## src/rtl/minc_seq.sv

```systemverilog
// ----------------------------------------------------------------------------
// minc_seq -- execution sequencer for the minc core.
//
// Owns the program memory (2^ADDR_W words of WORD_W bits), fills it from a
// host word stream, and gates the core with a per-cycle enable so the host
// can free-run to a breakpoint, single-step a counted number of
// instructions, or halt.
//
// Ports
//   CLK, nRESET          clock (rising edge), asynchronous active-low reset
//   cmd_valid/cmd_ready  command handshake; cmd_op 00 LOAD 01 RUN 10 STEP 11 HALT
//   cmd_arg              LOAD: words-1, RUN: breakpoint pc, STEP: steps-1
//   ld_valid/ld_ready    program word handshake, ld_data = word
//   pc                   core program counter (input)
//   instr                mem[pc], asynchronous read
//   core_en              core executes one instruction on the next edge
//   core_clr             one-cycle pulse: core clears pc and accumulator
//   busy                 sequencer not idle
//   done                 one-cycle pulse when RUN/STEP ends
//   cmd_err              one-cycle pulse on a command ignored while executing
// ----------------------------------------------------------------------------
module minc_seq #(
    parameter int ADDR_W = 8,
    parameter int WORD_W = 9
) (
    input  logic              CLK,
    input  logic              nRESET,
    input  logic              cmd_valid,
    output logic              cmd_ready,
    input  logic [1:0]        cmd_op,
    input  logic [ADDR_W-1:0] cmd_arg,
    input  logic              ld_valid,
    output logic              ld_ready,
    input  logic [WORD_W-1:0] ld_data,
    input  logic [ADDR_W-1:0] pc,
    output logic [WORD_W-1:0] instr,
    output logic              core_en,
    output logic              core_clr,
    output logic              busy,
    output logic              done,
    output logic              cmd_err
);

    localparam int DEPTH = 2 ** ADDR_W;

    typedef enum logic [2:0] {
        IDLE = 3'd0,
        LOAD = 3'd1,
        CLR  = 3'd2,
        RUN  = 3'd3,
        STEP = 3'd4
    } state_t;

    typedef enum logic [1:0] {
        OP_LOAD = 2'b00,
        OP_RUN  = 2'b01,
        OP_STEP = 2'b10,
        OP_HALT = 2'b11
    } op_t;

    state_t            state;
    logic [ADDR_W-1:0] wcnt;    // words still to load after the current one
    logic [ADDR_W-1:0] waddr;   // next load address
    logic [ADDR_W-1:0] brk;     // RUN breakpoint
    logic [ADDR_W-1:0] scnt;    // steps still to take after the current one
    logic              first;   // first RUN cycle: breakpoint is not checked

    logic [WORD_W-1:0] mem [DEPTH];

    op_t  op;
    logic in_exec;
    logic cmd_acc;
    logic halt_acc;
    logic bad_cmd;
    logic brk_hit;
    logic wr_en;

    assign op        = op_t'(cmd_op);
    assign in_exec   = (state == RUN) || (state == STEP);
    assign cmd_ready = (state == IDLE) || in_exec;
    assign ld_ready  = (state == LOAD);
    assign busy      = (state != IDLE);
    assign cmd_acc   = cmd_valid && cmd_ready;
    assign halt_acc  = cmd_acc && in_exec && (op == OP_HALT);
    assign bad_cmd   = cmd_acc && in_exec && (op != OP_HALT);
    // The first cycle of a RUN always executes so a RUN issued at the
    // breakpoint address resumes instead of stopping immediately.
    assign brk_hit   = (state == RUN) && !first && (pc == brk);
    assign wr_en     = ld_valid && (state == LOAD);

    // The instruction at a break or halt point must not execute, so the
    // enable is pulled low combinationally in that same cycle.
    assign core_en   = ((state == RUN) && !brk_hit && !halt_acc) ||
                       ((state == STEP) && !halt_acc);

    assign instr     = mem[pc];

    // NOTE: the program memory has no reset branch on purpose: contents must
    // survive nRESET, and leaving it out lets synthesis map it to RAM.
    always_ff @(posedge CLK) begin
        if (wr_en) begin
            mem[waddr] <= ld_data;
        end
    end

    // NOTE: every register below is assigned with <= so all of them update
    // from the same pre-edge values; blocking assignments here would let
    // later statements see half-updated state.
    always_ff @(posedge CLK or negedge nRESET) begin
        if (!nRESET) begin
            state    <= IDLE;
            wcnt     <= '0;
            waddr    <= '0;
            brk      <= '0;
            scnt     <= '0;
            first    <= 1'b0;
            done     <= 1'b0;
            core_clr <= 1'b0;
            cmd_err  <= 1'b0;
        end else begin
            // Pulses default low and are raised only by the causing edge.
            done     <= 1'b0;
            core_clr <= 1'b0;
            cmd_err  <= bad_cmd;

            unique case (state)
                IDLE: begin
                    if (cmd_valid) begin
                        unique case (op)
                            OP_LOAD: begin
                                state <= LOAD;
                                wcnt  <= cmd_arg;
                                waddr <= '0;
                            end
                            OP_RUN: begin
                                state <= RUN;
                                brk   <= cmd_arg;
                                first <= 1'b1;
                            end
                            OP_STEP: begin
                                state <= STEP;
                                scnt  <= cmd_arg;
                            end
                            OP_HALT: ;
                        endcase
                    end
                end

                LOAD: begin
                    if (ld_valid) begin
                        waddr <= waddr + 1'b1;
                        if (wcnt == '0) begin
                            state    <= CLR;
                            core_clr <= 1'b1;
                        end else begin
                            wcnt <= wcnt - 1'b1;
                        end
                    end
                end

                CLR: state <= IDLE;

                RUN: begin
                    first <= 1'b0;
                    if (halt_acc || brk_hit) begin
                        state <= IDLE;
                        done  <= 1'b1;
                    end
                end

                STEP: begin
                    // A HALT landing on the last step still gives one done.
                    if (halt_acc || (scnt == '0)) begin
                        state <= IDLE;
                        done  <= 1'b1;
                    end else begin
                        scnt <= scnt - 1'b1;
                    end
                end

                default: state <= IDLE;
            endcase
        end
    end

endmodule

```

## config.mk

```make
export PLATFORM = ihp-sg13g2
export DESIGN_NAME = minc_seq
export DESIGN_NICKNAME = d
export VERILOG_FILES = /design/src/rtl/minc_seq.sv
export SDC_FILE = /design/constraint.sdc
export NUM_CORES = 2
export LEC_CHECK = 0
export ABC_AREA = 1
export BUFFER_PORTS_ARGS = -buffer_cell sg13g2_buf_2
export CORE_ASPECT_RATIO = 0.6
export CORE_MARGIN = 24
export CORE_UTILIZATION = 65
export CTS_CLUSTER_DIAMETER = 30
export DETAILED_ROUTE_END_ITERATION = 7
export PLACE_DENSITY = 0.85
export RECOVER_POWER = 50
export SYNTH_ARGS = -nofsm -noshare
export SYNTH_HDL_FRONTEND = slang
export SYNTH_SLANG_ARGS = --single-unit
```

## constraint.sdc

```tcl
create_clock -name CLK -period 4.3 [get_ports CLK]
set_clock_uncertainty 0.1 [all_clocks]
set_input_delay 0.215 -clock CLK [delete_from_list [all_inputs] [get_ports CLK]]
set_output_delay 0.215 -clock CLK [all_outputs]
set_load 0.02 [all_outputs]
```

## ihp-sg13g2_excerpts/config.mk

```make
# Excerpt of ihp-sg13g2/config.mk
# The design's config.mk overrides what is set with ?=.
export DONT_USE_CELLS += \
sg13g2_lgcp_1 \
sg13g2_sighold \
sg13g2_slgcp_1 \
sg13g2_dfrbp_2
export IO_PLACER_V ?= Metal2
export IO_PLACER_H ?= Metal3
export CORE_MARGIN ?= 17.5
export PLACE_DENSITY ?= 0.65
export MIN_ROUTING_LAYER    ?= Metal2
export MAX_ROUTING_LAYER    ?= Metal5
```

## ihp-sg13g2_excerpts/tech.lef

```lef
# Excerpt of ihp-sg13g2/lef/sg13g2_tech.lef
LAYER Metal1
  TYPE ROUTING ;
  DIRECTION HORIZONTAL ;
  PITCH 0.42 ;
  WIDTH 0.16 ;
END Metal1
LAYER Metal2
  TYPE ROUTING ;
  DIRECTION VERTICAL ;
  PITCH 0.48 ;
  WIDTH 0.20 ;
END Metal2
LAYER Metal3
  TYPE ROUTING ;
  DIRECTION HORIZONTAL ;
  PITCH 0.42 ;
  WIDTH 0.20 ;
END Metal3
LAYER Metal4
  TYPE ROUTING ;
  DIRECTION VERTICAL ;
  PITCH 0.48 ;
  WIDTH 0.20 ;
END Metal4
LAYER Metal5
  TYPE ROUTING ;
  DIRECTION HORIZONTAL ;
  PITCH 0.42 ;
  WIDTH 0.20 ;
END Metal5
# Excerpt of ihp-sg13g2/lef/sg13g2_stdcell.lef
SITE CoreSite
  CLASS CORE ;
  SIZE 0.48 BY 3.78 ;
END CoreSite
```

## ihp-sg13g2_excerpts/setRC.tcl

```tcl
# Excerpt of ihp-sg13g2/setRC.tcl
# Resistance in kohm and capacitance in pF, per um of wire. Final timing uses extracted values instead.
set_layer_rc -layer Metal2 -resistance 2.53519E-03 -capacitance 1.69121E-04
set_layer_rc -layer Metal3 -resistance 1.54329E-03 -capacitance 1.82832E-04
set_layer_rc -layer Metal4 -resistance 6.31424E-04 -capacitance 1.66454E-04
set_layer_rc -layer Metal5 -resistance 6.84051E-04 -capacitance 8.57431E-05
set_wire_rc -signal -resistance 2.07259E-03 -capacitance 1.73072E-04
set_wire_rc -clock -resistance 2.48603E-03 -capacitance 1.44812E-04
```

## ihp-sg13g2_excerpts/cells.lib

```liberty
/* Excerpt of the cell library that the flow read, with its values unchanged. Cells: for some kinds
   of gate, the type with the most instances after synthesis. It also covers part of the worst setup
   path after layout. Some of that path's arcs have their delay table, in full. The other tables are
   samples, cut to their first index points. Other cells, attributes and tables are omitted. */
/* ihp-sg13g2/lib/sg13g2_stdcell_typ_1p20V_25C.lib */
library (sg13g2_stdcell_typ_1p20V_25C) {
  delay_model : table_lookup;
  capacitive_load_unit (1,pf);
  leakage_power_unit : "1pW";
  time_unit : "1ns";
  voltage_unit : "1V";
  input_threshold_pct_fall : 50;
  input_threshold_pct_rise : 50;
  nom_temperature : 25;
  nom_voltage : 1.2;
  output_threshold_pct_fall : 50;
  output_threshold_pct_rise : 50;
  slew_lower_threshold_pct_fall : 20;
  slew_lower_threshold_pct_rise : 20;
  slew_upper_threshold_pct_fall : 80;
  slew_upper_threshold_pct_rise : 80;
  operating_conditions (sg13g2_stdcell_typ_1p20V_25C) {
    process : 1;
    temperature : 25;
    voltage : 1.2;
  }
  lu_table_template (TIMING_DELAY_7x7ds1) {
    variable_1 : input_net_transition;
    variable_2 : total_output_net_capacitance;
  }
  power_lut_template (passive_POWER_7x1ds1) {
    variable_1 : input_transition_time;
  }
  cell (sg13g2_buf_1) {
    area : 7.2576;
    pin (X) {
      direction : "output";
      function : "A";
      timing () {
        related_pin : "A";
        timing_sense : positive_unate;
        timing_type : combinational;
        cell_rise (TIMING_DELAY_7x7ds1) {
          index_1 ("0.0186, 0.0966, 0.174, 0.3294, 0.6408, 1.263, 2.5074");
          index_2 ("0.001, 0.0234, 0.039, 0.0648, 0.108, 0.18, 0.3");
          values ( \
            "0.0497009, 0.115315, 0.158891, 0.230819, 0.350969, 0.551218, 0.884669", \
            "0.0829743, 0.149228, 0.192875, 0.26469, 0.385024, 0.585176, 0.91895", \
            "0.103788, 0.170779, 0.214343, 0.286279, 0.406452, 0.606907, 0.940268", \
            "0.132908, 0.202704, 0.246186, 0.317797, 0.437829, 0.63809, 0.971759", \
            "0.172056, 0.249008, 0.292117, 0.363637, 0.483223, 0.683356, 1.01661", \
            "0.224761, 0.315172, 0.358203, 0.429152, 0.5489, 0.747993, 1.08054", \
            "0.295565, 0.406667, 0.45348, 0.525325, 0.64542, 0.845755, 1.1786" \
          );
        }
      }
    }
    pin (A) {
      direction : "input";
      capacitance : 0.00226339;
    }
  }
  cell (sg13g2_buf_4) {
    area : 14.5152;
    cell_leakage_power : 337.354;
    pin (X) {
      direction : "output";
      function : "A";
    }
    pin (A) {
      direction : "input";
      capacitance : 0.00370215;
    }
  }
  cell (sg13g2_dfrbpq_1) {
    area : 48.9888;
    cell_leakage_power : 510.516;
    pin (Q) {
      direction : "output";
      function : "IQ";
    }
    pin (CLK) {
      direction : "input";
      capacitance : 0.00276968;
      internal_power () {
        rise_power (passive_POWER_7x1ds1) {
          index_1 ("0.0186, 0.0966, 0.174");
          values ( \
            "0.0110468, 0.0106605, 0.0106869" \
          );
        }
      }
    }
    pin (D) {
      direction : "input";
      capacitance : 0.00141962;
    }
    pin (RESET_B) {
      direction : "input";
      capacitance : 0.00508666;
    }
    ff (IQ,IQN) {
      clear : "RESET_B'";
      clocked_on : "CLK";
      next_state : "D";
    }
  }
  cell (sg13g2_inv_1) {
    area : 5.4432;
    cell_leakage_power : 63.0032;
    pin (Y) {
      direction : "output";
      function : "!(A)";
    }
    pin (A) {
      direction : "input";
      capacitance : 0.00286745;
    }
  }
  cell (sg13g2_nand2_1) {
    area : 7.2576;
    cell_leakage_power : 81.2456;
    pin (Y) {
      direction : "output";
      function : "!(A*B)";
      timing () {
        related_pin : "A";
        timing_sense : negative_unate;
        timing_type : combinational;
        cell_fall (TIMING_DELAY_7x7ds1) {
          index_1 ("0.0186, 0.0966, 0.174, 0.3294, 0.6408, 1.263, 2.5074");
          index_2 ("0.001, 0.0234, 0.039, 0.0648, 0.108, 0.18, 0.3");
          values ( \
            "0.0301493, 0.124142, 0.187883, 0.29313, 0.469409, 0.762919, 1.25192", \
            "0.0529312, 0.165599, 0.230177, 0.335584, 0.511926, 0.805905, 1.2946", \
            "0.0657727, 0.201198, 0.27019, 0.377409, 0.55381, 0.84744, 1.33675", \
            "0.083334, 0.257155, 0.338092, 0.455491, 0.636576, 0.930417, 1.41947", \
            "0.108238, 0.339725, 0.442995, 0.58445, 0.789091, 1.09727, 1.58804", \
            "0.142924, 0.458353, 0.594399, 0.778627, 1.03151, 1.38982, 1.91688", \
            "0.191579, 0.617376, 0.80621, 1.05328, 1.38733, 1.84044, 2.47157" \
          );
        }
      }
    }
    pin (A) {
      direction : "input";
      capacitance : 0.00288593;
    }
    pin (B) {
      direction : "input";
      capacitance : 0.00297812;
    }
  }
  cell (sg13g2_nor2_2) {
    area : 10.8864;
    pin (Y) {
      direction : "output";
      function : "!(A+B)";
      timing () {
        related_pin : "B";
        timing_sense : negative_unate;
        timing_type : combinational;
        cell_rise (TIMING_DELAY_7x7ds1) {
          index_1 ("0.0186, 0.0966, 0.174, 0.3294, 0.6408, 1.263, 2.5074");
          index_2 ("0.001, 0.0234, 0.039, 0.0648, 0.108, 0.18, 0.3");
          values ( \
            "0.0310609, 0.0993172, 0.144975, 0.219761, 0.344584, 0.552478, 0.899323", \
            "0.0515849, 0.133242, 0.179925, 0.255235, 0.380412, 0.588677, 0.935714", \
            "0.062146, 0.161613, 0.212425, 0.289809, 0.415365, 0.623506, 0.970105", \
            "0.0767924, 0.204997, 0.266687, 0.354271, 0.486423, 0.696637, 1.04305", \
            "0.0960221, 0.26652, 0.346924, 0.456857, 0.612191, 0.839146, 1.19266", \
            "0.121341, 0.34647, 0.454533, 0.599503, 0.797765, 1.07213, 1.46405", \
            "0.153764, 0.45101, 0.594452, 0.790402, 1.05603, 1.41106, 1.90204" \
          );
        }
      }
    }
    pin (A) {
      direction : "input";
      capacitance : 0.00580332;
    }
    pin (B) {
      direction : "input";
      capacitance : 0.00560432;
    }
  }
  cell (sg13g2_o21ai_1) {
    area : 9.072;
    cell_leakage_power : 126.64;
    pin (Y) {
      direction : "output";
      function : "!((A1+A2)*B1)";
    }
    pin (A1) {
      direction : "input";
      capacitance : 0.00337155;
    }
    pin (A2) {
      direction : "input";
      capacitance : 0.0033406;
    }
    pin (B1) {
      direction : "input";
      capacitance : 0.00320963;
    }
  }
}
```

== Word-level counts from Yosys, hierarchy flattened ==
Memories as Yosys holds them, arrays and structs flattened.
Index checks and enable logic that the tools add are counted.

* Flip-flop bits (word level): 39
* Logic and storage cells: 95
* Memories: 1
* Input port bits: 31
* Memory bits (writable): 2,304
* Output and inout port bits: 16

{| class="wikitable"
|+ Memories
! name !! words !! bits a word !! read ports !! clocked after Yosys merged registers in !! write ports !! line !! RTL
|-
| mem || 256 || 9 || 1 || 0 || 1 || 68 || <nowiki>logic [WORD_W-1:0] mem [DEPTH];</nowiki>
|}

* Equal/unequal tests: 19
* Reduce and logical (&&, ||, !) cells: 32
* $add $sub $neg: 3
* Multiplexer cells: 31

{| class="wikitable"
|+ Operator list
! operator !! count
|-
| 8-bit two-way mux || 10
|-
| 8-bit case mux with 2 select lines || 3
|-
| 8-bit logical NOT || 2
|-
| 8-bit by 1-bit subtractor with 8-bit output (second input constant) || 2
|-
| 3-bit two-way mux || 5
|-
| 2-bit by 1-bit inequality test with 1-bit output (second input constant) || 6
|-
| 3-bit case mux with 4 select lines || 1
|-
| 1-bit logical AND || 10
|-
| 2-bit inequality test (second input constant) || 5
|-
| 1-bit two-way mux || 9
|-
| 3-bit case mux with 3 select lines || 1
|-
| 8-bit by 1-bit adder with 8-bit output (second input constant) || 1
|-
| 8-bit equality test || 1
|-
| 4-bit AND reduction || 2
|-
| 3-bit AND reduction || 2
|-
| 6-bit AND reduction || 1
|-
| 2-bit nonzero test || 3
|-
| 1-bit logical OR || 5
|-
| 5-bit AND reduction || 1
|-
| 2-bit equality test (second input constant) || 2
|-
| 4-bit by 1-bit inequality test with 1-bit output (second input constant) || 1
|-
| 1-bit case mux with 2 select lines || 2
|-
| 3-bit by 1-bit equality test with 1-bit output (second input constant) || 1
|-
| 3-bit by 2-bit equality test with 1-bit output (second input constant) || 1
|-
| other kinds (6) || 8
|}

== Depth between registers and ports, before layout ==
* Depth in word-level cells: 9
* Gate-level depth with buffers: 17
* Depth with buffers taken out: 13

== Worst setup path after synthesis ==
No wires, ideal clock.

* Path kind: input port to output port
* Start point: in pc[2]
* End point: out instr[2]
* Data arrival time: 1.302 ns
* Stages on the path: 14
* Buffers on the path: 5
* Setup slack: 2.683 ns
* Data required time: 3.985 ns
* Cells stage by stage: buf_4 > inv_1 > buf_8 > buf_4 > buf_8 > buf_8 > o21ai_1 > nand3_1 > nand3_1 > nand3_1 > nand3_1 > nand3_1 > nand3_1 > nand2_1

* Longest elaborated chain between the ends: 1

{| class="wikitable"
|+ Ends and longest elaborated chain
! item !! line !! RTL
|-
| from (decl) || 35 || <nowiki>input logic [ADDR_W-1:0] pc,</nowiki>
|-
| memory read 256 x 9 bit || n/a ||
|-
| to (decl) || 36 || <nowiki>output logic [WORD_W-1:0] instr,</nowiki>
|}

Every way passes these cells.

== Final worst setup path ==
* Start point: reg state[0]
* End point: mem mem[161][0]

* Longest elaborated chain between the ends: 4

{| class="wikitable"
|+ Ends and longest elaborated chain
! item !! line !! RTL
|-
| from (decl) || 61 || <nowiki>state_t state;</nowiki>
|-
| from (signal assigned) || 111 || <nowiki>state <= IDLE;</nowiki>
|-
| from (signal assigned) || 131 || <nowiki>state <= LOAD;</nowiki>
|-
| from (signal assigned) || 136 || <nowiki>state <= RUN;</nowiki>
|-
| 3-bit by 1-bit equality test with 1-bit output || 89 || <nowiki>assign wr_en = ld_valid && (state == LOAD);</nowiki>
|-
| 1-bit logical AND || 89 ||
|-
| 1-bit two-way mux || 101 || <nowiki>if (wr_en) begin</nowiki>
|-
| 1-bit two-way mux (implied by the code) || 102 || <nowiki>mem[waddr] <= ld_data;</nowiki>
|-
| to (decl) || 68 ||
|}

Every way passes these cells.

== The excerpt's cells in the synthesized netlist ==
{| class="wikitable"
|+ Cells by type
! cell type !! count !! area (µm²)
|-
| nand2_1 || 3,258 || 23,645.3
|-
| o21ai_1 || 2,668 || 24,204.1
|-
| dfrbpq_1 || 2,343 || 114,780.8
|-
| inv_1 || 618 || 3,363.9
|-
| buf_4 || 526 || 7,635.0
|-
| buf_1 || 300 || 2,177.3
|-
| nor2_2 || 15 || 163.3
|-
| types not in the excerpt (26) || 4,141 || 42,812.3
|-
| all cells || 13,869 || 218,781.9
|}

== Cell delays on the worst setup path of the routed design ==
Loads are pin plus wire capacitance. Wire resistance can move a delay away from a plain table lookup.

* Path kind: flip-flop to flip-flop
* Clock arrival at the launching flip-flop: 0.4729 ns

{| class="wikitable"
|+ Arc by arc
! cell type !! timing arc !! transitions !! input wire delay (ns) !! input slew (ns) !! load (pF) !! arc delay (ns) !! output arrival (ns)
|-
| dfrbpq_1 || CLK -> Q || rise -> rise || 0.0000 || 0.0229 || 0.0129 || 0.1930 || 0.6659
|-
| inv_1 || A -> Y || rise -> fall || 0.0002 || 0.0612 || 0.0098 || 0.0568 || 0.7229
|-
| nor3_1 || C -> Y || fall -> rise || 0.0000 || 0.0432 || 0.0263 || 0.2907 || 1.0136
|-
| inv_4 || A -> Y || rise -> fall || 0.0004 || 0.3525 || 0.0220 || 0.0864 || 1.1004
|-
| nor2_2 || B -> Y || fall -> rise || 0.0002 || 0.0666 || 0.0427 || 0.1760 || 1.2766
|-
| buf_1 || A -> X || rise -> rise || 0.0026 || 0.1896 || 0.0354 || 0.2070 || 1.4862
|-
| nand2_1 || A -> Y || rise -> fall || 0.0006 || 0.1501 || 0.0433 || 0.2742 || 1.7610
|-
| nor3_1 || C -> Y || fall -> rise || 0.0014 || 0.2573 || 0.0911 || 0.9381 || 2.7004
|-
| buf_2 || A -> X || rise -> rise || 0.0093 || 1.1394 || 0.0619 || 0.3722 || 3.0819
|-
| buf_1 || A -> X || rise -> rise || 0.0030 || 0.1467 || 0.0282 || 0.1764 || 3.2613
|-
| nand2_2 || A -> Y || rise -> fall || 0.0005 || 0.1214 || 0.0410 || 0.1645 || 3.4263
|-
| buf_1 || A -> X || fall -> fall || 0.0007 || 0.1474 || 0.0295 || 0.1696 || 3.5966
|-
| buf_1 || A -> X || fall -> fall || 0.0004 || 0.0982 || 0.0396 || 0.1783 || 3.7754
|-
| nand2_1 || A -> Y || fall -> rise || 0.0006 || 0.1277 || 0.0097 || 0.0847 || 3.8607
|-
| o21ai_1 || B1 -> Y || rise -> fall || 0.0002 || 0.0667 || 0.0080 || 0.0765 || 3.9373
|}

* Data arrival time: 3.9374 ns
* Data required time: 4.5365 ns
* Setup slack: 0.5991 ns

==> impl_metrics.csv <==
group,metric,value,unit
timing,setup_viol,0,
grt,grt_overflow,0,
power,combPwrFrac,0.056,
critical_path,r2r_slack,0.60,ns
floorplanning,tap_cells,0,
critical_path,crit_required,4.54,ns
floorplanning,start_util,0.655,
min_path,min_from,"wcnt[7]",
timing,tightestPinTransition,1.32,ns
timing,hold_violations,0,
timing,min_period,3.70,ns
grt,grt_pass1_wl,820000,µm
place,place_congestion,0.538,
yosys,netlist.area_leader.share,0.525,
layout,multi_input_area,80500,µm²
power,clkPwrFrac,0.488,
min_path,min_path_cells,1,
grt,grt_use_total,0.173,
critical_path,crit_top_cell,"buf_1",
yosys,synth_ff_type,"dfrbpq_1",
yosys,yosys.area.top_type,"dfrbpq_1",
cts,path_clk_slew,0.02,ns
job,cap_violations,0,
floorplanning,die_w,797,µm
place,numPortBuffers,46,
critical_path,end_kind,"register",
cts,cts_tree,"done",
detailed_routing,drt_first_iter_violations,10191,
grt,grt_pass1_vias,106881,
power,swShare,0.184,
grt,antenna_found_initial,0,
critical_path,crit_path_start_kind,"register",
yosys,synth_cells,13869,
critical_path,criticalPathCategory,"register to register",
yosys,yosysSeqAreaShare,0.525,
min_path,holdPathEnd,"core_clr",
timing,timing.final.crit_share,0.861,
layout,area_growth,20.2,%
cts,clockBufferDepth,4,
layout,regArea,115000,µm²
floorplanning,core_area,334000,µm²
timing,fmax,270,MHz
floorplanning,pin_count,47,
timing,worst_slack,0.599,ns
power,power_frac_seq,0.456,
power,p_leak,6560,nW
layout,stdcell_count,17606,
grt,grt_max_degree,17,
timing,slew_violations,0,
timing,max_slew_margin,0.475,
detailed_routing,first_pass_iters,6,
run_status,status,"finished, violations left",
detailed_routing,routed_wirelength,556000,µm
cts,htree_num_levels,7,
yosys,yosys-top-cells-area,"dfrbpq_1, o21ai_1, nand2_1, nand3_1, nand2b_1",
critical_path,cp_max_fo,8,
critical_path,cp_cell_sequence,"inv_1, nor3_1, inv_4, nor2_2, buf_1, nand2_1, nor3_1, buf_2, buf_1, nand2_2, buf_1, buf_1, nand2_1, o21ai_1",
cts,cts_root_buffer,"buf_16",
detailed_routing,wl_per_cell,31.6,µm
critical_path,reg2reg_to,"mem[161][0]",
yosys,synthTopCellsByCount,"nand2_1, o21ai_1, dfrbpq_1, nand3_1, nand2b_1",
detailed_routing,drc,0,
power,switchingPower,0.0126,W
floorplanning,fp-row-count,118,
critical_path,crit_slowest_cell,"nor3_1",
detailed_routing,ant_nets,0,
timing,drv_fanout,9,
critical_path,r2r_cells,14,
power,p_per_area,261,nW/µm²
place,pre_cts_ws,0.892,ns
layout,fillers,12241,
yosys,ys_seq_elements,2343,
yosys,syn_area,219000,µm²
critical_path,slowest_delay,0.94,ns
min_path,hp-class,"register to register",
critical_path,regToRegStartpoint,"state[0]",
floorplanning,die_y,497,µm
cts,cts.sink_count,2343,
critical_path,cpLargestDelayFamily,"simple AND/OR/NAND/NOR gates",
place,hpwlAfterDp,381000,µm
layout,layout-drive-gt1-share,0.0588,
layout,final_util,0.788,
yosys,yosys_warnings,1,
layout,nets,17289,
place,numPlacedInstances,16642,
cts,clock_latency,0.47,ns
critical_path,path_buf_inv,7,
power,intPower,0.0559,W
critical_path,arrival,3.94,ns
run_status,failed_checks,"max-fanout violations",
yosys,synth.most_common_cell,"nand2_1",
floorplanning,die_area,396000,µm²
timing,setup_tns,0,ns
detailed_routing,route.vias.total,110879,
yosys,synth_cell_types,33,
detailed_routing,viasPerCell,6.30,
yosys,syn_avg_cell_area,15.8,µm²
power,vdd_drop_max,12.0,mV
cts,numCtsBuffers,597,
timing,rsz0062_at_grt,"no",
==> final cells by class <==
cell class                      count  share of cell area
Tie cell                         2304              0.0636
Clock inverter                    218             0.00587
Multi-Input combinational cell   9511               0.306
Clock buffer                      728               0.121
Inverter                          630              0.0131
Antenna cell                        1           0.0000207
Sequential cell                  2343               0.436
Timing Repair Buffer             1871              0.0536
==> cells in the final DEF, fill, tap and decap left out, drive strengths merged <==
cell type and instances:
a22oi 8, nor3 84, nand3b 223, buf 2582, nand3 1431, tiehi 2304
dfrbpq 2343, xor2 3, nand4 2, xnor2 1, o21ai 2668, nand2 3360
inv 848, nor2b 17, nor2 385, a21o 5, antennanp 1, dlygate4sd3 17
a21oi 449, and2 2, a221oi 2, nor4 2, nand2b 869
==> power groups by stage <==
| stage | Clock (W) | Sequential (W) | Combinational (W) |
|---|---|---|---|
| finish | 0.0334 | 0.0313 | 0.00384 |
| CTS | 0.0332 | 0.0313 | 0.00370 |
| floorplan | 0 | 0.0313 | 0.00253 |
| detailed placement | 0 | 0.0315 | 0.00356 |
| global route | 0.0341 | 0.0313 | 0.00416 |
| global placement | 0 | 0.0314 | 0.00347 |
==> layer usage <==
metal	track usage	vias to the layer above	share of wire	wire, µm
Metal1	-	52135	-	-
Metal2	0.382	51574	0.43	240000
Metal3	0.297	6875	0.47	260000
Metal4	0.0173	295	0.092	51200
Metal5	0.00256	-	0.0078	4340
==> worst reg2reg max path, stage delays in order, from the launching register on <==
cell,delay (ns)
dfrbpq_1,0.19
inv_1,0.06
nor3_1,0.29
inv_4,0.09
nor2_2,0.18
buf_1,0.21
nand2_1,0.27
nor3_1,0.94
buf_2,0.38
buf_1,0.18
nand2_2,0.17
buf_1,0.17
buf_1,0.18
nand2_1,0.09
o21ai_1,0.08
==> repair_timing <==
action,4_1_cts,5_1_grt
hold buffers,17,0
gates resized for setup,0,0
endpoints found under the hold margin,54,0
setup buffers,0,0
==> worst max-delay path by stage <==
stage | from | endpoint | slack (ns) | cells past startpoint
after floorplan | pc[2] | instr[2] | 2.68 | 14
final | state[0] | mem[161][0] | 0.60 | 14
after global routing | state[0] | mem[161][0] | 0.39 | 14
after detailed placement | pc[2] | instr[1] | 0.89 | 18
after global placement | pc[2] | instr[6] | 0.90 | 18
after CTS | pc[2] | instr[5] | 0.77 | 17
==> flip-flops by register name (all words and copies together), names as in the netlist <==
register,count
state,3
brk,8
first,1
done,1
cmd_err,1
scnt,8
core_clr,1
wcnt,8
waddr,8
mem,2304
==> cell families after synthesis <==
logic type | count (synthesis) | synth area share
and+or+nand+nor | 6375 | 0.239
AOI/OAI and AO/OA | 3132 | 0.130
DFF | 2343 | 0.525
buffers and inverters | 2014 | 0.106
xor gates and xnor gates | 4 | 0.000265
other | 1 | 0.0000332
==> per-stage QoR <==
step           cell area (µm²)  total power (W)  hold WS (ns)
6_report                263000           0.0685         0.174
5_1_grt                 263000           0.0696        0.0767
4_1_cts                 263000           0.0681        0.0238
3_5_place_dp            230000           0.0350         0.162
3_3_place_gp            230000           0.0349         0.157
2_1_floorplan           235000           0.0339         0.150
(Power assumes the default switching activity.)
